==> src/rtl/afu_arb_pkg.sv <==
// Shared widths and mdata layout helpers for the SPL read-request arbiter.
package afu_arb_pkg;
   localparam int unsigned LINE_ADDR_W = 58;
   localparam int unsigned CACHE_WIDTH = 512;
   localparam int unsigned MDATA_MAX_W = 64;

   localparam int unsigned DEF_TAG_W   = 12;
   localparam int unsigned DEF_ID_W    = 1;
   localparam int unsigned DEF_MDATA_W = 14;

   // Field layout of mdata for the default two-requester, 12-bit-tag build.
   typedef struct packed {
      logic [DEF_MDATA_W-DEF_TAG_W-DEF_ID_W-1:0] pad;
      logic [DEF_ID_W-1:0]                       id;
      logic [DEF_TAG_W-1:0]                      tag;
   } arb_mdata_t;

   function automatic logic [MDATA_MAX_W-1:0] tag_mask(input int unsigned tag_w);
      return (MDATA_MAX_W'(1) << tag_w) - MDATA_MAX_W'(1);
   endfunction

   function automatic logic [MDATA_MAX_W-1:0] mdata_pack(input logic [MDATA_MAX_W-1:0] id,
                                                         input logic [MDATA_MAX_W-1:0] tag,
                                                         input int unsigned tag_w);
      return (id << tag_w) | (tag & tag_mask(tag_w));
   endfunction

   function automatic logic [MDATA_MAX_W-1:0] mdata_id(input logic [MDATA_MAX_W-1:0] md,
                                                       input int unsigned tag_w);
      return md >> tag_w;
   endfunction

   function automatic logic [MDATA_MAX_W-1:0] mdata_tag(input logic [MDATA_MAX_W-1:0] md,
                                                        input int unsigned tag_w);
      return md & tag_mask(tag_w);
   endfunction
endpackage

==> src/rtl/rr_arbiter.sv <==
// Round-robin one-hot grant; the search starts at the pointer and wraps.
module rr_arbiter #(
   parameter int unsigned N = 2
) (
   input  logic         clk,
   input  logic         rst,
   input  logic [N-1:0] i_req,
   input  logic         i_advance,
   output logic [N-1:0] o_grant_c
);
   localparam int unsigned PTR_W = (N > 1) ? $clog2(N) : 1;

   logic [PTR_W-1:0] r_ptr;
   logic [PTR_W-1:0] w_ptr_nxt;
   logic [PTR_W-1:0] w_idx;

   // First requester at or above the pointer wins; pointer moves past the winner.
   always_comb begin
      o_grant_c = '0;
      w_ptr_nxt = r_ptr;
      w_idx     = '0;
      for (int unsigned k = 0; k < N; k++) begin
         w_idx = PTR_W'((32'(r_ptr) + k) % N);
         if ((o_grant_c == '0) && i_req[w_idx]) begin
            o_grant_c[w_idx] = 1'b1;
            w_ptr_nxt        = PTR_W'((32'(w_idx) + 1) % N);
         end
      end
   end

   always_ff @(posedge clk or posedge rst) begin
      if (rst)            r_ptr <= '0;
      else if (i_advance) r_ptr <= w_ptr_nxt;
   end
endmodule

==> src/rtl/rd_req_arb.sv <==
// Shares the SPL read-request channel between NUM_REQ prefetchers, tags mdata
// with the requester id, steers responses back and enforces an outstanding cap.
module rd_req_arb
   import afu_arb_pkg::*;
#(
   parameter int unsigned NUM_REQ         = 2,
   parameter int unsigned TAG_WIDTH       = 12,
   parameter int unsigned MDATA_WIDTH     = 14,
   parameter int unsigned MAX_OUTSTANDING = 64
) (
   input  logic                               clk,
   input  logic                               resetb,
   input  logic                               enable,
   input  logic [NUM_REQ-1:0]                 req_valid,
   input  logic [NUM_REQ*LINE_ADDR_W-1:0]     req_addr,
   input  logic [NUM_REQ*TAG_WIDTH-1:0]       req_tag,
   output logic [NUM_REQ-1:0]                 req_ready,
   input  logic                               almostfull,
   output logic                               rd_valid,
   output logic [LINE_ADDR_W-1:0]             rd_addr,
   output logic [MDATA_WIDTH-1:0]             rd_mdata,
   input  logic                               rsp_valid,
   input  logic [MDATA_WIDTH-1:0]             rsp_mdata,
   input  logic [CACHE_WIDTH-1:0]             rsp_data,
   output logic [NUM_REQ-1:0]                 out_valid,
   output logic [TAG_WIDTH-1:0]               out_tag,
   output logic [CACHE_WIDTH-1:0]             out_data,
   output logic [$clog2(MAX_OUTSTANDING):0]   outstanding,
   output logic                               idle,
   output logic                               err
);
   localparam int unsigned ID_W  = $clog2(NUM_REQ);
   localparam int unsigned OUT_W = $clog2(MAX_OUTSTANDING) + 1;

   logic                   r_af_q;
   logic                   r_rd_valid;
   logic [LINE_ADDR_W-1:0] r_rd_addr;
   logic [MDATA_WIDTH-1:0] r_rd_mdata;
   logic [NUM_REQ-1:0]     r_out_valid;
   logic [TAG_WIDTH-1:0]   r_out_tag;
   logic [CACHE_WIDTH-1:0] r_out_data;
   logic [OUT_W-1:0]       r_outstanding;
   logic                   r_err;

   logic [NUM_REQ-1:0]     w_grant;
   logic                   w_can_issue;
   logic                   w_accept;
   logic [OUT_W:0]         w_inflight;
   logic [ID_W-1:0]        w_gidx;
   logic [LINE_ADDR_W-1:0] w_sel_addr;
   logic [TAG_WIDTH-1:0]   w_sel_tag;
   logic [ID_W-1:0]        w_rsp_id;
   logic [TAG_WIDTH-1:0]   w_rsp_tag;
   logic                   w_rsp_ok;
   logic [OUT_W-1:0]       w_out_nxt;
   logic                   w_err_set;

   // A read still sitting in the rd_valid stage counts against the cap.
   assign w_inflight  = (OUT_W+1)'(r_outstanding) + (OUT_W+1)'(r_rd_valid);
   assign w_can_issue = enable && !r_af_q && (w_inflight < (OUT_W+1)'(MAX_OUTSTANDING));
   assign req_ready   = w_can_issue ? w_grant : '0;
   assign w_accept    = |(req_valid & req_ready);

   rr_arbiter #(.N(NUM_REQ)) u_rr (
      .clk       (clk),
      .rst       (resetb),
      .i_req     (req_valid),
      .i_advance (w_accept),
      .o_grant_c (w_grant)
   );

   always_comb begin
      w_gidx     = '0;
      w_sel_addr = '0;
      w_sel_tag  = '0;
      for (int unsigned i = 0; i < NUM_REQ; i++) begin
         if (w_grant[i]) begin
            w_gidx     = ID_W'(i);
            w_sel_addr = req_addr[i*LINE_ADDR_W +: LINE_ADDR_W];
            w_sel_tag  = req_tag[i*TAG_WIDTH +: TAG_WIDTH];
         end
      end
   end

   assign w_rsp_id  = ID_W'(mdata_id(MDATA_MAX_W'(rsp_mdata), TAG_WIDTH));
   assign w_rsp_tag = TAG_WIDTH'(mdata_tag(MDATA_MAX_W'(rsp_mdata), TAG_WIDTH));
   assign w_rsp_ok  = (32'(w_rsp_id) < NUM_REQ);

   // Outstanding credit update; a response with nothing in flight is a protocol error.
   always_comb begin
      w_out_nxt = r_outstanding;
      w_err_set = rsp_valid && !w_rsp_ok;
      case ({r_rd_valid, rsp_valid})
         2'b10:   w_out_nxt = r_outstanding + OUT_W'(1);
         2'b01: begin
            if (r_outstanding == '0) w_err_set = 1'b1;
            else                     w_out_nxt = r_outstanding - OUT_W'(1);
         end
         default: w_out_nxt = r_outstanding;
      endcase
   end

   always_ff @(posedge clk or posedge resetb) begin
      if (resetb) begin
         r_af_q        <= 1'b1;
         r_rd_valid    <= 1'b0;
         r_rd_addr     <= '0;
         r_rd_mdata    <= '0;
         r_out_valid   <= '0;
         r_out_tag     <= '0;
         r_out_data    <= '0;
         r_outstanding <= '0;
         r_err         <= 1'b0;
      end else begin
         r_af_q        <= almostfull;
         r_rd_valid    <= w_accept;
         r_outstanding <= w_out_nxt;
         r_out_valid   <= '0;
         if (w_accept) begin
            r_rd_addr  <= w_sel_addr;
            r_rd_mdata <= MDATA_WIDTH'(mdata_pack(MDATA_MAX_W'(w_gidx),
                                                  MDATA_MAX_W'(w_sel_tag), TAG_WIDTH));
         end
         if (rsp_valid && w_rsp_ok) begin
            r_out_valid[w_rsp_id] <= 1'b1;
            r_out_tag             <= w_rsp_tag;
            r_out_data            <= rsp_data;
         end
         if (w_err_set) r_err <= 1'b1;
      end
   end

   assign rd_valid    = r_rd_valid;
   assign rd_addr     = r_rd_addr;
   assign rd_mdata    = r_rd_mdata;
   assign out_valid   = r_out_valid;
   assign out_tag     = r_out_tag;
   assign out_data    = r_out_data;
   assign outstanding = r_outstanding;
   assign err         = r_err;
   assign idle        = (r_outstanding == '0) && !r_rd_valid;
endmodule

==> config.mk <==
export PLATFORM = ihp-sg13g2
export DESIGN_NAME = rd_req_arb
export DESIGN_NICKNAME = d
export VERILOG_FILES = /design/src/rtl/afu_arb_pkg.sv /design/src/rtl/rr_arbiter.sv /design/src/rtl/rd_req_arb.sv
export SDC_FILE = /design/constraint.sdc
export NUM_CORES = 1
export LEC_CHECK = 0
export BUFFER_PORTS_ARGS = -buffer_cell sg13g2_buf_4
export CORE_AREA = 20 20 417 420
export DETAILED_ROUTE_END_ITERATION = 12
export DIE_AREA = 0 0 437 440
export SLEW_MARGIN = 10
export SYNTH_ARGS = -nofsm -noshare
export SYNTH_HDL_FRONTEND = slang
export SYNTH_SLANG_ARGS = --single-unit
export TNS_END_PERCENT = 100
==> constraint.sdc <==
create_clock -name clk -period 45.8 [get_ports clk]
set_clock_uncertainty 0.1 [all_clocks]
set_input_delay 13.74 -clock clk [delete_from_list [all_inputs] [get_ports clk]]
set_output_delay 13.74 -clock clk [all_outputs]
set_load 0.005 [all_outputs]
==> reports/results.txt <==
outcome: finished with violations
failing checks: max-fanout violations
Critical Path Max Stage Delay: 0.22 ns
DP Area: 0.0623 mm²
buffer and inverter count on the worst path: 2
Avg Synthesized Cell Area: 28.6 µm²
clock period minus worst slack: 28.20 ns
number of max-fanout violations in the final report: 1
number of distinct library cells after synthesis: 32
DR pass1 iterations: 4
hold-fix buffers at CTS: 0
number of buffers inserted by post-CTS setup repair: 0
share of power burned in registers: 0.539
cell type contributing the most total cell area after synthesis: dfrbpq_1
clock latency on the worst-skew pair: 0.34 ns
Worst EP arrival: 14.36 ns
critical path required time: 31.96 ns
Power Dens Cells: 23.2 mW/mm²
Hold Path Origin: rd_addr[9]
crit path cell chain: buf_4, nand3b_1, a21o_2, nor2_1, buf_4
detailed-route wire length per cell: 51.8 µm
startpoint types: primary input
Critical R2R Launch: outstanding[2]
final setup fails: 0
number of antenna violations at the first check in global routing: 1
largest driver fanout on the critical path: 7
Worst-Margin Slew: 0.328 ns
fraction of the yosys area taken by sequential cells: 0.686
most frequent cell after synthesis: dfrbpq_1
maximum number of pins on one net before global-route repair: 17
final design instance area without fill: 0.0668 mm²
fraction of final layout cells with drive strength greater than 1: 0.456
RSZ-0062 raised after global routing: no
max_slew headroom: 0.869
standard cell core area: 0.157 mm²
relative contribution of the clock network to total power: 0.308
Switching Power: 0.290 mW
Pint: 1.26 mW
sw frac: 0.187
TritonCTS clock tree: done
diode insertion count for antenna repair: 0
area fraction of the dominant cell type after synthesis: 0.686
Achievable Freq: 35.5 MHz
Post-Synthesis Net Count: 2190
leakage power: 6340 nW
Most used DFF post-synth: dfrbpq_1
Seq cells post-synth: 608
drt drc: 0
final period utilization: 0.616
num ports: 1283
most area-consuming cells after synthesis: dfrbpq_1 (69%), mux2_1 (22%), o21ai_1 (3.0%)
number of routed nets with antenna violations: 0
final core area utilization: 0.424
gp weighted congestion: 0.645
Setup crit end kind: output port
part of the power in combinational logic: 0.152
ranking of synthesized cells by instance count: dfrbpq_1 (608), mux2_1 (524), o21ai_1 (145), a22oi_1 (73), buf_2 (47)
total standard cell area after synthesis: 0.0434 mm²
number of rows in the core area: 105
number of sinks handled by clock tree synthesis: 608
synthesized instance count: 1517
sum of net half-perimeters after detailed placement: 136 mm
Worst VDD drop: 0.853 mV
final setup margin: 17.60 ns
All-Layer GR Usage: 0.102
buffer type at the clock tree root: buf_16
Critical path origin: enable
vias after detailed routing: 18000
number of tap cells added at floorplan: 0
Setup TNS Final: 0 ns
width of the chip: 437 µm
WHS: 0.192 ns
buffer levels on the longest clock path: 3
Max H-tree Level: 4
CP Class: in2out
vertical extent of the die: 440 µm
Iter 0 DRT Violations: 957
die outline area: 0.192 mm²
Congestion Overflow GR: 0
number of clock buffers inserted by TritonCTS: 94
crit path max-delay cell type: a21o_2
crit-path leading delay family: compound AO/OA/AOI/OAI gates
Yosys Warn Count: 1
Pins Over Slew Limit: 0
starting density of the core: 0.276
vias per inst: 5.93
layout net count: 3699
type of the most critical hold path: reg2reg
via count of the first global-routing pass: 19900
Filler Cells Inserted: 9002
crit-path most repeated cell: buf_4
Clk pin slew, worst setup/hold paths: 0.02 ns
number of buffers added on ports: 1280
DRT Wirelength: 157 mm
Syn-to-layout area delta: 53.9%
wire length of the first global-routing pass: 206 mm
max capacitance violation total: 0
Post-Place Setup Slack: 17.59 ns
Post-CTS Resized: 0
Final Hold Violating Endpoints: 0
area by class of cell:
class                           count  area [µm²]  area share
Timing Repair Buffer             1519       20300       0.304
Clock buffer                       98        4450      0.0666
Multi-Input combinational cell    798       12200       0.183
Tie cell                            1        7.26    0.000109
Clock inverter                      2        10.9    0.000163
Sequential cell                   608       29800       0.446
Inverter                            4        21.8    0.000326
layout by cell type (no fill, tap or decap), drive strengths merged:
| master | instances |
|---|---|
| dfrbpq | 608 |
| nor3 | 1 |
| tielo | 1 |
| buf | 1617 |
| and4 | 1 |
| xnor2 | 3 |
| nor4 | 2 |
| nand2b | 4 |
| and2 | 7 |
| a21o | 4 |
| inv | 6 |
| nand2 | 3 |
| a21oi | 4 |
| or2 | 2 |
| mux2 | 524 |
| a221oi | 1 |
| o21ai | 145 |
| nor2b | 4 |
| nand4 | 2 |
| and3 | 3 |
| nand3b | 2 |
| nor2 | 8 |
| nand3 | 3 |
| a22oi | 73 |
| xor2 | 2 |
worst min-delay path, stage by stage, from the launching register on:
cell	delay [ns]
dfrbpq_1	0.18
o21ai_1	0.04
o21ai_1	0.04
power groups by stage:
stage	logic, mW	clock network, mW	registers, mW
CTS	0.238	0.479	0.838
finish	0.236	0.479	0.837
global route	0.253	0.498	0.844
detailed placement	0.237	0	0.842
global placement	0.237	0	0.841
floorplan	0.0785	0	0.864
logic make-up (layout without fill, tap and decap cells):
group,Yosys count,in the layout,share of synthesized area
compound gates,227,227,0.0509
other cells,1,1,0.000167
simple gates,42,42,0.00961
buf+inv,110,1623,0.0324
flops,608,608,0.686
xor+xnor,5,5,0.00167
mux,524,524,0.219
stage by stage:
stage | power [mW] | std cells
2_1_floorplan | 0.942 | 1517
3_3_place_gp | 1.08 | 2930
3_5_place_dp | 1.08 | 2930
4_1_cts | 1.56 | 3030
5_1_grt | 1.59 | 3030
6_report | 1.55 | 3030
flip-flops by register name (all words and copies together), names as in the netlist:
| register | count |
|---|---|
| out_data | 512 |
| rd_addr | 58 |
| rd_mdata | 13 |
| out_tag | 12 |
| outstanding | 7 |
| out_valid | 2 |
| err | 1 |
| r_af_q | 1 |
| rd_valid | 1 |
| u_rr.r_ptr | 1 |
per-layer routing:
| metal | routed length [µm] | track usage |
|---|---|---|
| Metal5 | 14 | 0 |
| Metal4 | 1880 | 0.00112 |
| Metal3 | 75500 | 0.177 |
| Metal2 | 79400 | 0.236 |
final timing paths:
check | endpoint | slack (ns) | cells after the start
max | req_ready[0] | 17.60 | 5
min | rd_addr[9] | 0.19 | 2
max reg2reg | rd_addr[13] | 43.42 | 10
min reg2reg | rd_addr[9] | 0.19 | 2
max in group asynchronous | out_data[130] | 30.15 | 9
min in group asynchronous | out_data[36] | 13.73 | 2
(Power assumes the default switching activity.)
